[config.mk]
export PLATFORM = ihp-sg13g2
export DESIGN_NAME = shift_seq_ctrl_flat
export DESIGN_NICKNAME = d
export VERILOG_FILES = /design/src/rtl/shift_seq_ctrl_pkg.sv /design/src/rtl/shift_seq_ctrl_if.sv /design/src/rtl/shift_seq_ctrl.sv /design/src/flat_wrapper.sv
export SDC_FILE = /design/constraint.sdc
export NUM_CORES = 1
export LEC_CHECK = 0
export CORE_AREA = 18 18 81 84
export CTS_CLUSTER_DIAMETER = 150
export DETAILED_ROUTE_END_ITERATION = 12
export DIE_AREA = 0 0 99 102
export DONT_BUFFER_PORTS = 1
export RECOVER_POWER = 100
export SETUP_SLACK_MARGIN = 0.5
export SYNTH_ARGS = -nofsm -noshare
export SYNTH_HDL_FRONTEND = slang
export SYNTH_SLANG_ARGS = --single-unit
[constraint.sdc]
create_clock -name i_clk -period 3.2 [get_ports i_clk]
set_clock_uncertainty 0.2 [all_clocks]
set_input_delay 0.96 -clock i_clk [delete_from_list [all_inputs] [get_ports i_clk]]
set_output_delay 0.96 -clock i_clk [all_outputs]
set_load 0.02 [all_outputs]
[src/rtl/shift_seq_ctrl_pkg.sv]
// rtl/shift_seq_ctrl_pkg.sv - shared constants and state encoding for the shift sequencer
// Purpose : state encoding of the sequencer FSM and the shift-register mode codes it drives.
// Ports   : none (package).
package shift_seq_ctrl_pkg;

  localparam int SEQ_WIDTH = 4;  // default register width
  localparam int SEQ_CNT_W = 3;  // default bit-counter width, >= clog2(WIDTH+1)

  // Mode select codes understood by the universal shift register.
  localparam logic [1:0] SR_HOLD = 2'b00;
  localparam logic [1:0] SR_SHL  = 2'b01;  // shift toward MSB, serial_in_r enters at LSB
  localparam logic [1:0] SR_SHR  = 2'b10;  // shift toward LSB
  localparam logic [1:0] SR_LOAD = 2'b11;

  typedef enum logic [2:0] {
    ST_IDLE     = 3'd0,
    ST_LOAD     = 3'd1,
    ST_SHIFT_TX = 3'd2,
    ST_SHIFT_RX = 3'd3,
    ST_DONE     = 3'd4
  } state_t;

endpackage

[src/rtl/shift_seq_ctrl_if.sv]
// rtl/shift_seq_ctrl_if.sv - command, serial and result handshakes of the shift sequencer
// Purpose : bundles the four handshake channels (cmd, tx, rx, out) of shift_seq_ctrl.
// Modports: master - the host side (issues commands, sinks tx bits, sources rx bits, takes results)
//           slave  - the sequencer side
interface shift_seq_ctrl_if
  import shift_seq_ctrl_pkg::*;
#(
  parameter int WIDTH = SEQ_WIDTH
);

  logic             cmd_valid;
  logic             cmd_ready;
  logic             cmd_rx;
  logic [WIDTH-1:0] cmd_data;
  logic             tx_bit;
  logic             tx_valid;
  logic             tx_ready;
  logic             rx_bit;
  logic             rx_valid;
  logic             rx_ready;
  logic [WIDTH-1:0] out_data;
  logic             out_valid;
  logic             out_ready;

  modport master (
    output cmd_valid, cmd_rx, cmd_data, tx_ready, rx_bit, rx_valid, out_ready,
    input  cmd_ready, tx_bit, tx_valid, rx_ready, out_data, out_valid
  );

  modport slave (
    input  cmd_valid, cmd_rx, cmd_data, tx_ready, rx_bit, rx_valid, out_ready,
    output cmd_ready, tx_bit, tx_valid, rx_ready, out_data, out_valid
  );

endinterface

[src/rtl/shift_seq_ctrl.sv]
// rtl/shift_seq_ctrl.sv - sequencer driving a universal shift register for serial TX/RX
// Purpose : TX op loads a word into the shift register and serialises it MSB-first;
//           RX op shifts WIDTH bits in and presents the assembled word.
// Ports   : i_clk              clock, rising edge
//           i_clear            synchronous active-high reset
//           io_bus             cmd/tx/rx/out handshakes (slave side)
//           o_busy             high whenever the FSM is not idle
//           o_sr_s             shift register mode select
//           o_sr_parallel_in   shift register parallel load data
//           o_sr_serial_in_r   shift register serial input (enters at LSB)
//           o_sr_clear_b       shift register active-low clear (combinational ~i_clear)
//           i_sr_parallel_out  shift register contents
//           i_sr_serial_out    shift register MSB
module shift_seq_ctrl
  import shift_seq_ctrl_pkg::*;
#(
  parameter int WIDTH = SEQ_WIDTH,
  parameter int CNT_W = SEQ_CNT_W
) (
  input  logic                 i_clk,
  input  logic                 i_clear,
  shift_seq_ctrl_if.slave      io_bus,
  output logic                 o_busy,
  output logic [1:0]           o_sr_s,
  output logic [WIDTH-1:0]     o_sr_parallel_in,
  output logic                 o_sr_serial_in_r,
  output logic                 o_sr_clear_b,
  input  logic [WIDTH-1:0]     i_sr_parallel_out,
  input  logic                 i_sr_serial_out
);

  state_t             r_state;
  state_t             w_next;
  logic [CNT_W-1:0]   r_cnt;
  logic [CNT_W-1:0]   w_cnt_next;
  logic [CNT_W-1:0]   w_cnt_inc;
  logic               w_last;
  logic [WIDTH-1:0]   r_word;
  logic [WIDTH-1:0]   w_word_next;

  logic               w_cmd_ready;
  logic               w_tx_valid;
  logic               w_tx_bit;
  logic               w_rx_ready;
  logic               w_out_valid;
  logic [WIDTH-1:0]   w_out_data;
  logic [1:0]         w_sr_s;
  logic [WIDTH-1:0]   w_sr_pin;
  logic               w_sr_sin;

  // Counter saturates at WIDTH so a stray extra beat can never wrap it.
  assign w_cnt_inc = (r_cnt == CNT_W'(WIDTH)) ? r_cnt : r_cnt + CNT_W'(1);
  assign w_last    = (r_cnt == CNT_W'(WIDTH - 1));

  always_ff @(posedge i_clk) begin
    if (i_clear) begin
      r_state <= ST_IDLE;
      r_cnt   <= '0;
      r_word  <= '0;
    end else begin
      r_state <= w_next;
      r_cnt   <= w_cnt_next;
      r_word  <= w_word_next;
    end
  end

  always_comb begin
    w_next      = r_state;
    w_cnt_next  = r_cnt;
    w_word_next = r_word;
    w_cmd_ready = 1'b0;
    w_tx_valid  = 1'b0;
    w_tx_bit    = 1'b0;
    w_rx_ready  = 1'b0;
    w_out_valid = 1'b0;
    w_out_data  = '0;
    w_sr_s      = SR_HOLD;
    w_sr_pin    = '0;
    w_sr_sin    = 1'b0;

    unique case (r_state)
      ST_IDLE: begin
        w_cmd_ready = 1'b1;
        if (io_bus.cmd_valid) begin
          if (io_bus.cmd_rx) begin
            w_cnt_next = '0;
            w_next     = ST_SHIFT_RX;
          end else begin
            w_word_next = io_bus.cmd_data;
            w_next      = ST_LOAD;
          end
        end
      end

      ST_LOAD: begin
        w_sr_s     = SR_LOAD;
        w_sr_pin   = r_word;
        w_cnt_next = '0;
        w_next     = ST_SHIFT_TX;
      end

      // The register MSB is the current bit; each accepted beat shifts the
      // next bit into the MSB and back-fills zeros.
      ST_SHIFT_TX: begin
        w_tx_valid = 1'b1;
        w_tx_bit   = i_sr_serial_out;
        if (io_bus.tx_ready) begin
          w_sr_s     = SR_SHL;
          w_cnt_next = w_cnt_inc;
          if (w_last) begin
            w_next = ST_IDLE;
          end
        end
      end

      // Bits enter at the LSB and move up, so the first bit lands in the MSB.
      ST_SHIFT_RX: begin
        w_rx_ready = 1'b1;
        w_sr_sin   = io_bus.rx_bit;
        if (io_bus.rx_valid) begin
          w_sr_s     = SR_SHL;
          w_cnt_next = w_cnt_inc;
          if (w_last) begin
            w_next = ST_DONE;
          end
        end
      end

      ST_DONE: begin
        w_out_valid = 1'b1;
        w_out_data  = i_sr_parallel_out;
        if (io_bus.out_ready) begin
          w_next = ST_IDLE;
        end
      end

      default: begin
        w_next = ST_IDLE;
      end
    endcase
  end

  // While clear is asserted every output is forced low so nothing partial
  // escapes during an abort; the register itself is zeroed through clear_b.
  assign io_bus.cmd_ready  = w_cmd_ready & ~i_clear;
  assign io_bus.tx_valid   = w_tx_valid & ~i_clear;
  assign io_bus.tx_bit     = w_tx_bit & ~i_clear;
  assign io_bus.rx_ready   = w_rx_ready & ~i_clear;
  assign io_bus.out_valid  = w_out_valid & ~i_clear;
  assign io_bus.out_data   = w_out_data & {WIDTH{~i_clear}};
  assign o_busy            = (r_state != ST_IDLE) & ~i_clear;
  assign o_sr_s            = w_sr_s & {2{~i_clear}};
  assign o_sr_parallel_in  = w_sr_pin & {WIDTH{~i_clear}};
  assign o_sr_serial_in_r  = w_sr_sin & ~i_clear;
  assign o_sr_clear_b      = ~i_clear;

endmodule

[src/flat_wrapper.sv]
// flat-port wrapper written by rule: the top's interface ports become plain ports
module shift_seq_ctrl_flat import shift_seq_ctrl_pkg::*;
#(
  parameter int WIDTH = SEQ_WIDTH,
  parameter int CNT_W = SEQ_CNT_W
)
  (i_clk, i_clear, o_busy, o_sr_s, o_sr_parallel_in, o_sr_serial_in_r, o_sr_clear_b, i_sr_parallel_out, i_sr_serial_out, io_bus_cmd_valid, io_bus_cmd_rx, io_bus_cmd_data, io_bus_tx_ready, io_bus_rx_bit, io_bus_rx_valid, io_bus_out_ready, io_bus_cmd_ready, io_bus_tx_bit, io_bus_tx_valid, io_bus_rx_ready, io_bus_out_data, io_bus_out_valid);
  shift_seq_ctrl_if #(.WIDTH(WIDTH)) io_bus_i ();
  input  logic i_clk;
  input  logic i_clear;
  output logic o_busy;
  output logic [1:0] o_sr_s;
  output logic [WIDTH-1:0] o_sr_parallel_in;
  output logic o_sr_serial_in_r;
  output logic o_sr_clear_b;
  input  logic [WIDTH-1:0] i_sr_parallel_out;
  input  logic i_sr_serial_out;
  input wire logic [$bits(io_bus_i.cmd_valid)-1:0] io_bus_cmd_valid;
  input wire logic [$bits(io_bus_i.cmd_rx)-1:0] io_bus_cmd_rx;
  input wire logic [$bits(io_bus_i.cmd_data)-1:0] io_bus_cmd_data;
  input wire logic [$bits(io_bus_i.tx_ready)-1:0] io_bus_tx_ready;
  input wire logic [$bits(io_bus_i.rx_bit)-1:0] io_bus_rx_bit;
  input wire logic [$bits(io_bus_i.rx_valid)-1:0] io_bus_rx_valid;
  input wire logic [$bits(io_bus_i.out_ready)-1:0] io_bus_out_ready;
  output wire logic [$bits(io_bus_i.cmd_ready)-1:0] io_bus_cmd_ready;
  output wire logic [$bits(io_bus_i.tx_bit)-1:0] io_bus_tx_bit;
  output wire logic [$bits(io_bus_i.tx_valid)-1:0] io_bus_tx_valid;
  output wire logic [$bits(io_bus_i.rx_ready)-1:0] io_bus_rx_ready;
  output wire logic [$bits(io_bus_i.out_data)-1:0] io_bus_out_data;
  output wire logic [$bits(io_bus_i.out_valid)-1:0] io_bus_out_valid;
  assign io_bus_i.cmd_valid = io_bus_cmd_valid;
  assign io_bus_i.cmd_rx = io_bus_cmd_rx;
  assign io_bus_i.cmd_data = io_bus_cmd_data;
  assign io_bus_i.tx_ready = io_bus_tx_ready;
  assign io_bus_i.rx_bit = io_bus_rx_bit;
  assign io_bus_i.rx_valid = io_bus_rx_valid;
  assign io_bus_i.out_ready = io_bus_out_ready;
  assign io_bus_cmd_ready = io_bus_i.cmd_ready;
  assign io_bus_tx_bit = io_bus_i.tx_bit;
  assign io_bus_tx_valid = io_bus_i.tx_valid;
  assign io_bus_rx_ready = io_bus_i.rx_ready;
  assign io_bus_out_data = io_bus_i.out_data;
  assign io_bus_out_valid = io_bus_i.out_valid;
  shift_seq_ctrl #(.WIDTH(WIDTH), .CNT_W(CNT_W)) u_core (.i_clk(i_clk), .i_clear(i_clear), .io_bus(io_bus_i), .o_busy(o_busy), .o_sr_s(o_sr_s), .o_sr_parallel_in(o_sr_parallel_in), .o_sr_serial_in_r(o_sr_serial_in_r), .o_sr_clear_b(o_sr_clear_b), .i_sr_parallel_out(i_sr_parallel_out), .i_sr_serial_out(i_sr_serial_out));
endmodule
==> results.env, run 1 <==
RUN_STATUS='completed'
GP_ROUTABILITY_CONGESTION=0.436
DIE_WIDTH_UM=99
CPMAXSTAGEDELAYCELL='sg13g2_nor3_2'
LEAKAGEPOWER_uW=0.168
LARGEST_FAMILY_OF_LOGIC_CELLS_BY_SYNTHESIZED_AREA='simple AND/OR/NAND/NOR gates'
SETUP.WORST_PATH.START_CLASS='input port'
PATH_DELAY_FAMILY='simple AND/OR/NAND/NOR gates'
MAXIMUM_NUMBER_OF_PINS_ON_ONE_NET_BEFORE_GLOBAL_ROUTE_REPAIR=14
SYN-INSTANCE-COUNT=83
DRT_PRE_ANTENNA_ITERS=3
FINAL-MAX-SLEW-VIOLATION-COUNT=0
VIAS_IN_THE_FIRST_GLOBAL_ROUTE=574
SYNTH_COMPOUND_GATE_AREA_SHARE_PCT=5.44
WORST_IR_DROP_VDD_uV=766
HOLD_CLASS='reg2reg'
START_UTIL_PCT=31.6
PWR_CELL_AREA_nW_PER_UM2=197
ROWS=17
GRT_UTIL_ALL_LAYERS_PCT=3.63
SYNTHTOLAYOUTAREAGROWTH_PCT=7.01
AVGROUTEDWIREPERCELL_UM=26.8
CRITPATHARRIVALTIME_NS=1.66
SYNTH_SEQUENTIAL_AREA_RATIO_PCT=38.6
CLOCK_TREE.BUFFER_DEPTH=2
TIMING.SLEW.HEADROOM_PCT=82.9
N_ANTENNA_CELL=0
WORST_SETUP_PATH_END_KIND='output pin'
YS.FLOP_TYPE='sg13g2_dfrbpq_1'
SETUP-TNS-FINAL_NS=0
POST-ROUTE-UTIL_PCT=33.8
CTS_NUM_SINKS=10
LAYOUT_CELL_SHARE_WITH_DRIVE_STRENGTH_BEYOND_1_PCT=6.25
SIMPLE_GATE_PORTION_OF_THE_SYNTHESIZED_AREA_PCT=34.8
HPWL_MM=2.18
SYNTH_WARNINGS=1
DIE_HEIGHT_UM=102
CRITPATHMAXSTAGEDELAY_NS=0.22
P_TOTAL_uW=268
FMAXACHIEVABLE_MHz=354
POST_SYNTH_MUX_AREA_SHARE_PCT=12.9
INSERTION_DELAY_NS=0.16
WORSTMARGINPINSLEW_NS=0.430
GRT_ANTENNA_BEFORE_REPAIR=0
AVGSYNTHCELLAREA_UM2=15.3
TIMING_WORST_SETUP_PATH_TYPE='in2out'
AVERAGE_VIAS_PER_PLACED_INSTANCE=5.97
MAXIMUM_FANOUT_ALONG_THE_WORST_PATH=13
SETUP-VIOLATIONS-FINAL=0
MAX-CAP-VIOLATIONS=0
SYNTH-XOR-AREA-SHARE_PCT=2.29
FIN_CRIT_SH_PCT=88.3
GRT_SETUP_UNREPAIRED='no'
GRT_REMAINING_OVERFLOW=0
COREAREA_UM2=4010
CP_DATA_REQUIRED_TIME_NS=2.04
FIRST_PASS_GRT_WIRE_LENGTH_MM=3.97
NUM-NETS-FINAL=115
YOSYSUNIQUECELLTYPES=26
SYNTH.FF_LATCH_COUNT=10
FILL_CELLS=271
CTSROOTBUFFERMASTER='sg13g2_buf_2'
COUNT_OF_FINAL_HOLD_CHECK_VIOLATIONS=0
CTS.HTREE.LEVELS=1
TOTALWIRELENGTH_MM=2.58
PATH_CLK_SLEW_NS=0.06
CTS-BUFFERS-INSERTED=3
TIMING.FINAL.CRIT_PERIOD_NS=2.82
IO_BUFFERS=0
ROUTE.VIAS.TOTAL=573
CP_NUM_BUF_INV=1
ANTENNA_LEFT=0
CTS_POST_SETUP_BUFFERS_INSERTED=0
SYNTHESIS.AREA_UM2=1270
IOPINCOUNT=35
CRIT_PATH_CELL_TRACE='inv_1 > nand2_1 > nor3_2 > and2_1'
DESIGN.DIE.AREA_UM2=10100
DRC_ERRORS=0
DRT_FIRST_ITER_VIOLATIONS=27
FANOUT_VIOLATIONS=0
CTS_TREE='built'
WELL_TAP_COUNT=0
-- through the flow --
| stage | hold WS (ns) | setup slack (ns) | instances | area (µm²) |
|---|---|---|---|---|
| floorplan | 0.138 | 0.484 | 92 | 1340 |
| global placement | 0.182 | 0.400 | 93 | 1330 |
| detailed placement | 0.188 | 0.380 | 93 | 1330 |
| CTS | 0.209 | 0.545 | 96 | 1370 |
| global route | 0.229 | 0.300 | 96 | 1360 |
| finish | 0.202 | 0.375 | 96 | 1360 |
-- cell families (layout without fill, tap and decap cells) --
| logic type | Yosys count | after routing |
|---|---|---|
| other cells | 1 | 10 |
| flops | 10 | 10 |
| mux | 9 | 9 |
| xor+xnor | 2 | 2 |
| compound gates | 6 | 6 |
| buf+inv | 8 | 12 |
| simple gates | 47 | 47 |
-- state kept, by name, summed over array words and instances, names as in the netlist --
name,count
u_core.r_cnt,3
u_core.r_state,3
u_core.r_word,4
-- layer usage --
metal	part of all wire, %	routed length (µm)	vias up	GRT usage (%)
Metal2	59	1520	259	9.97
Metal3	41	1040	6	5.05
Metal4	0.27	7	0	0
Metal5	0	0	-	0
Metal1	-	-	308	-
-- report_power, final --
| group | internal (µW) | switching, µW |
|---|---|---|
| clock | 18.7 | 26.2 |
| sequential | 176 | 3.83 |
| combinational | 18.4 | 24.5 |
| total | 213 | 54.5 |
-- cell usage after synthesis, drive strengths merged, types with 2 or more instances --
cell type | count | area [µm²]
a221oi | 2 | 29.0
buf | 4 | 47.2
nor2b | 5 | 45.4
nand3 | 2 | 18.1
a21oi | 2 | 18.1
mux2 | 9 | 163
and2 | 14 | 127
nor4 | 3 | 43.5
nor3 | 7 | 70.8
inv | 4 | 21.8
nor2 | 4 | 29.0
dfrbpq | 10 | 490
nand2 | 8 | 58.1
-- worst register-to-register path, delay by kind of cell (launching register included) --
kind	cells	stage delay (ns)
DFF	1	0.22
buffers and inverters	1	0.16
and+or+nand+nor	3	0.54
muxes	1	0.20
-- cell type report --
type | count | area [µm²] | area share, %
clock buffers | 3 | 27.2 | 2.01
flip-flops and latches | 10 | 490 | 36.1
tie cells | 10 | 72.6 | 5.35
multi-input cells | 64 | 709 | 52.3
inverters | 4 | 21.8 | 1.60
repair buffers | 5 | 36.3 | 2.67
-- timing repair --
action	4_1_cts	5_1_grt
setup endpoints to repair	1	0
hold buffers	0	0
endpoints found under the hold margin	0	0
resized for setup	4	0
-- layout by cell type (no fill, tap or decap), types with 2 or more instances in the layout --
| cell | n |
|---|---|
| sg13g2_nor3_2 | 2 |
| sg13g2_nor4_1 | 2 |
| sg13g2_buf_2 | 3 |
| sg13g2_mux2_1 | 9 |
| sg13g2_nand2_1 | 8 |
| sg13g2_and2_1 | 14 |
| sg13g2_a21oi_1 | 2 |
| sg13g2_nor3_1 | 5 |
| sg13g2_dfrbpq_1 | 10 |
| sg13g2_inv_1 | 4 |
| sg13g2_nor2b_1 | 5 |
| sg13g2_buf_1 | 5 |
| sg13g2_nand3_1 | 2 |
| sg13g2_tiehi | 10 |
| sg13g2_a221oi_1 | 2 |
| sg13g2_nor2_1 | 4 |
-- path summary, 6_finish.rpt --
check	endpoint	start	slack (ns)	cells after the start
max	io_bus_tx_bit	i_clear	0.38	4
min reg2reg	u_core.r_word[1]	u_core.r_word[1]	0.20	2
max reg2reg	u_core.r_word[3]	u_core.r_state[0]	1.77	5
min	u_core.r_word[1]	u_core.r_word[1]	0.20	2
Note: power is estimated with default switching activity, not from simulation.
==> inputs of run 2 (changes only) <==
--- a/config.mk
+++ b/config.mk
@@ -11,6 +11,7 @@
 export DIE_AREA = 0 0 99 102
 export DONT_BUFFER_PORTS = 1
 export RECOVER_POWER = 100
+export REMOVE_ABC_BUFFERS = 1
 export SETUP_SLACK_MARGIN = 0.5
 export SYNTH_ARGS = -nofsm -noshare
 export SYNTH_HDL_FRONTEND = slang
==> run 2 against run 1 <==
  * Count of clock-buffer cells in the layout unchanged
  * Die area is the same
  * Clock power about the same
  * Wire length rose by 2.3%
  * Highest routed layer unchanged
==> results.env, run 2 (synthesis gave the netlist of run 1 again) <==
RUN_STATUS='completed'
LAYOUT_CELL_SHARE_WITH_DRIVE_STRENGTH_BEYOND_1_PCT=5.15
FINAL-MAX-SLEW-VIOLATION-COUNT=0
CTS.HOLD.BUFFERS_ADDED=0
CTS_TREE='built'
WORST_IR_DROP_VDD_uV=517
CRITICAL_PATH_DEPTH=4
COUNT_OF_FINAL_HOLD_CHECK_VIOLATIONS=0
START_UTIL_PCT=31.6
CP_DATA_REQUIRED_TIME_NS=2.04
FANOUT_VIOLATIONS=0
GRT_SETUP_UNREPAIRED='no'
FF2FF_PATH_DEPTH=5
REGMOSTFLOPS='u_core.r_word'
NUM-NETS-FINAL=116
WORSTMARGINPINSLEW_NS=0.477
CTS-BUFFERS-INSERTED=3
WELL_TAP_COUNT=0
CPMAXSTAGEDELAYCELL='sg13g2_and2_1'
LARGEST_REGS='u_core.r_word (4), u_core.r_cnt (3), u_core.r_state (3)'
SETUP-TNS-FINAL_NS=0
GP_ROUTABILITY_CONGESTION=0.436
FIN_CRIT_SH_PCT=84.4
GRT_UTIL_ALL_LAYERS_PCT=3.68
CRIT_PATH_CELL_TRACE='inv_1 > nand2_1 > nor3_1 > and2_1'
PATH_DELAY_FAMILY='simple AND/OR/NAND/NOR gates'
IO_BUFFERS=0
DRT_PRE_ANTENNA_ITERS=4
DESIGN.DIE.AREA_UM2=10100
IOPINCOUNT=35
MAX-CAP-VIOLATIONS=0
FMAXACHIEVABLE_MHz=370
VIAS_IN_THE_FIRST_GLOBAL_ROUTE=576
CRITPATHMAXSTAGEDELAY_NS=0.19
PWR_CELL_AREA_nW_PER_UM2=198
HOLD_CLASS='reg2reg'
TIMING.FINAL.CRIT_PERIOD_NS=2.70
CTS_POST_SETUP_BUFFERS_INSERTED=0
TOTALWIRELENGTH_MM=2.64
GRT_REMAINING_OVERFLOW=0
GRT_ANTENNA_BEFORE_REPAIR=0
DRT_FIRST_ITER_VIOLATIONS=27
TIMING.SLEW.HEADROOM_PCT=81.0
TIMING_WORST_SETUP_PATH_TYPE='in2out'
DIE_WIDTH_UM=99
MIN_DELAY_PATH_DEPTH=2
MOSTFREQUENTLAYOUTCELL='sg13g2_and2_1'
FILL_CELLS=275
CP_NUM_BUF_INV=1
SETUP-VIOLATIONS-FINAL=0
FINAL_DESIGN_AREA_EXCLUDING_FILLERS_UM2=1360
PATH_CLK_SLEW_NS=0.06
INSERTION_DELAY_NS=0.16
MAXIMUM_FANOUT_ALONG_THE_WORST_PATH=13
CRITPATHARRIVALTIME_NS=1.54
MAXIMUM_NUMBER_OF_PINS_ON_ONE_NET_BEFORE_GLOBAL_ROUTE_REPAIR=14
POST-PLACE-WS_NS=0.482
FIRST_PASS_GRT_WIRE_LENGTH_MM=4.03
ROUTE.VIAS.TOTAL=584
LEAKAGEPOWER_uW=0.167
LAYOUT.AREA.SEQ_UM2=490
CTSROOTBUFFERMASTER='sg13g2_buf_2'
LARGEST_REGISTER_FF_COUNT=4
AVERAGE_VIAS_PER_PLACED_INSTANCE=6.02
SETUP.WORST_PATH.START_CLASS='input port'
TIMING.FINAL.WS_SETUP_NS=0.501
CLOCK_TREE.BUFFER_DEPTH=2
FINAL_CELL_MIX='sg13g2_and2_1, sg13g2_dfrbpq_1, sg13g2_tiehi'
SYNTHTOLAYOUTAREAGROWTH_PCT=7.01
HPWL_MM=2.24
WORST_SETUP_PATH_END_KIND='output pin'
PLACEMENT.CELL_AREA_UM2=1330
N_ANTENNA_CELL=0
ANTENNA_LEFT=0
DRC_ERRORS=0
CTS_NUM_SINKS=10
CTS.HTREE.LEVELS=1
ROWS=17
FOOTPRINT_OF_THE_MULTI_INPUT_GATES_UM2=702
COREAREA_UM2=4010
DIE_HEIGHT_UM=102
AVGROUTEDWIREPERCELL_UM=27.2
[run 2: changes by cell type in the layout (fill, tap and decap cells not counted), sizes merged]
cell	before	now
buf	8	9
[run 2: timing repair]
item,in CTS,in global routing
gates cloned,0,0
hold endpoints to repair,0,0
endpoints found under the setup margin,1,1
resized for setup,1,1
[run 2: worst paths after layout]
kind                                   startpoint          endpoint  slack (ns)
worst min register to register   u_core.r_word[3]  u_core.r_word[3]        0.20
worst min-delay path             u_core.r_word[3]  u_core.r_word[3]        0.20
worst max-delay path                      i_clear     io_bus_tx_bit        0.50
worst max register to register  u_core.r_state[0]  u_core.r_word[1]        1.76
[run 2: metrics by stage]
step           cells  utilization (%)  hold slack (ns)  power (µW)
2_1_floorplan     88                -            0.166         216
3_3_place_gp      94             33.2            0.183         225
3_5_place_dp      94             33.2            0.179         226
4_1_cts           97             33.9            0.200         271
5_1_grt           97             33.8            0.225         281
6_report          97             33.8            0.199         268
[run 2: report_power, final]
group          internal, µW  total [µW]  switching (µW)
combinational          18.5        42.9            24.5
sequential              176         180            4.21
clock                  18.7        45.1            26.3
total                   213         268            55.0
[run 2: final cells by class]
type,count,area share [%]
Tie cell,10,5.35
Clock buffer,3,2.01
Timing Repair Buffer,6,3.21
Inverter,4,1.60
Sequential cell,10,36.1
Multi-Input combinational cell,64,51.7
[run 2: worst register-to-register path, delay by kind of cell, from the launching register on]
| family | cells | stage delay, ns |
|---|---|---|
| simple gates | 3 | 0.53 |
| buf+inv | 1 | 0.16 |
| mux | 1 | 0.19 |
| flops | 1 | 0.23 |
[run 2: metal layers]
| metal | wire length (µm) | global-route usage, % | part of all wire, % |
|---|---|---|---|
| Metal5 | 0 | 0 | 0 |
| Metal2 | 1440 | 9.92 | 55 |
| Metal3 | 1140 | 5.28 | 43 |
| Metal4 | 59 | 0 | 2.2 |
==> inputs of run 3 (changes only) <==
==> constraint.sdc (replaced) <==
create_clock -name i_clk -period 2.34 [get_ports i_clk]
set_clock_uncertainty 0.2 [all_clocks]
set_input_delay 0.702 -clock i_clk [delete_from_list [all_inputs] [get_ports i_clk]]
set_output_delay 0.702 -clock i_clk [all_outputs]
set_load 0.02 [all_outputs]
==> run 3 against run 2 <==
  * Critical endpoint is now io_bus_out_data[1]
  * Non-clock buffer count up 6
  * Sequential power grew 37%
  * Cell area rose by 2.9%
  * Count of clock-buffer cells in the layout unchanged
  * First-iteration DRC count grew 44%
==> results.env, run 3 (synthesis gave the netlist of run 1 again) <==
RUN_STATUS='completed'
N_ANTENNA_CELL=0
SETUP.WORST_PATH.START_CLASS='input port'
CTS.HTREE.LEVELS=1
CTSROOTBUFFERMASTER='sg13g2_buf_2'
CTS_TREE='built'
COUNT_OF_FINAL_HOLD_CHECK_VIOLATIONS=0
WORST_SETUP_PATH_END_KIND='output pin'
COREAREA_UM2=4010
FIRST_PASS_GRT_WIRE_LENGTH_MM=4.45
HPWL_MM=2.28
GRT_SETUP_UNREPAIRED='yes'
NUM-NETS-FINAL=122
MOSTFREQUENTLAYOUTCELL='sg13g2_and2_1'
IO_BUFFERS=0
WELL_TAP_COUNT=0
TIMING_WORST_SETUP_PATH_TYPE='in2out'
P_TOTAL_uW=369
TIMING.SLEW.HEADROOM_PCT=86.7
WORST_IR_DROP_VDD_uV=2360
GRTUSAGEMETAL3_PCT=5.91
WORSTMARGINPINSLEW_NS=0.333
MAX-CAP-VIOLATIONS=0
MAXIMUM_FANOUT_ALONG_THE_WORST_PATH=13
FIN_CRIT_SH_PCT=89.5
DRC_ERRORS=0
LAYOUT_CELL_SHARE_WITH_DRIVE_STRENGTH_BEYOND_1_PCT=8.74
LEAKAGEPOWER_uW=0.164
REGMOSTFLOPS='u_core.r_word'
DESIGN.DIE.AREA_UM2=10100
CPMAXSTAGEDELAYCELL='sg13g2_nor4_1'
FMAXACHIEVABLE_MHz=477
GRT_UTIL_ALL_LAYERS_PCT=4.03
GRT_REMAINING_OVERFLOW=0
FOOTPRINT_OF_THE_MULTI_INPUT_GATES_UM2=691
SYNTHTOLAYOUTAREAGROWTH_PCT=10.2
SETUP-TNS-FINAL_NS=0
DIE_HEIGHT_UM=102
GRT.METAL4_USAGE_PCT=0
CP_NUM_BUF_INV=0
ANTENNA_LEFT=0
DIE_WIDTH_UM=99
FINAL_CELL_MIX='sg13g2_and2_1, sg13g2_buf_1, sg13g2_tiehi'
ROWS=17
DRT_FIRST_ITER_VIOLATIONS=39
CTS_NUM_SINKS=10
CLOCK_TREE.BUFFER_DEPTH=2
GLOBALROUTE.BUSIESTLAYER='Metal2'
ROUTE.VIAS.TOTAL=584
INSERTION_DELAY_NS=0.16
DRT_PRE_ANTENNA_ITERS=2
GRT_ANTENNA_BEFORE_REPAIR=0
AVGROUTEDWIREPERCELL_UM=26.6
CRITPATHARRIVALTIME_NS=1.19
CRITPATHMAXSTAGEDELAY_NS=0.26
CP_DATA_REQUIRED_TIME_NS=1.44
FILL_CELLS=289
MAXIMUM_NUMBER_OF_PINS_ON_ONE_NET_BEFORE_GLOBAL_ROUTE_REPAIR=14
HOLD_CLASS='reg2reg'
START_UTIL_PCT=31.6
SETUP-VIOLATIONS-FINAL=0
LAYOUT.AREA.SEQ_UM2=492
FANOUT_VIOLATIONS=0
TIMING.FINAL.CRIT_PERIOD_NS=2.10
IOPINCOUNT=35
PATH_DELAY_FAMILY='simple AND/OR/NAND/NOR gates'
TOTALWIRELENGTH_MM=2.74
CTS-BUFFERS-INSERTED=3
CRIT_PATH_CELL_TRACE='nor4_1 > and2_1'
PATH_CLK_SLEW_NS=0.05
CTS.HOLD.BUFFERS_ADDED=0
FINAL-MAX-SLEW-VIOLATION-COUNT=0
LARGEST_REGS='u_core.r_word (4), u_core.r_cnt (3), u_core.r_state (3)'
VIAS_IN_THE_FIRST_GLOBAL_ROUTE=654
PWR_CELL_AREA_nW_PER_UM2=264
AVERAGE_VIAS_PER_PLACED_INSTANCE=5.67
GROUTE.LAYER.METAL2.USAGE_PCT=10.7
GP_ROUTABILITY_CONGESTION=0.436
LARGEST_REGISTER_FF_COUNT=4
-- run 3: final timing paths --
path,from,endpoint,slack (ns),cells past startpoint
worst max-delay path,i_clear,io_bus_out_data[1],0.24,2
worst min-delay path,u_core.r_word[3],u_core.r_word[3],0.19,2
worst max register to register,u_core.r_state[0],u_core.r_word[0],0.83,5
worst min register to register,u_core.r_word[3],u_core.r_word[3],0.19,2
-- run 3: metrics by stage --
stage,cell area (µm²),util [%],hold slack (ns),cells,setup slack [ns]
global placement,1350,33.7,0.182,97,0.287
detailed placement,1350,33.7,0.181,97,0.241
CTS,1480,37.0,0.202,103,0.382
floorplan,1290,-,0.166,88,0.0477
finish,1400,34.8,0.194,103,0.245
global route,1400,34.8,0.224,103,0.206
-- run 3: worst reg2reg max path: cells and delay by family (launching register included) --
family                 cells  stage delay (ns)
muxes                      1             0.20
and+or+nand+nor            3             0.64
DFF                        1             0.21
buffers and inverters      1             0.15
-- run 3: where the power goes --
group / total [µW] / switching [µW] / internal [µW]
registers: 246 / 5.00 / 241
logic: 61.7 / 34.7 / 27.0
clock network: 61.4 / 35.7 / 25.5
-- run 3: final cells by class --
class / count / share of cell area [%]
multi-input combinational: 64 / 49.5
sequential: 10 / 35.2
timing repair buffer: 12 / 6.49
tie: 10 / 5.19
clock buffer: 3 / 1.95
inverter: 4 / 1.69
-- run 3: layer usage --
layer | up-vias | routed length [µm]
Metal4 | 0 | 5
Metal3 | 2 | 1140
Metal5 | - | 0
Metal1 | 318 | -
Metal2 | 264 | 1590
-- run 3: timing repair --
item	in CTS	in global routing
pin swaps	8	6
resized for setup	24	1
setup buffers	3	0
endpoints found under the setup margin	17	17
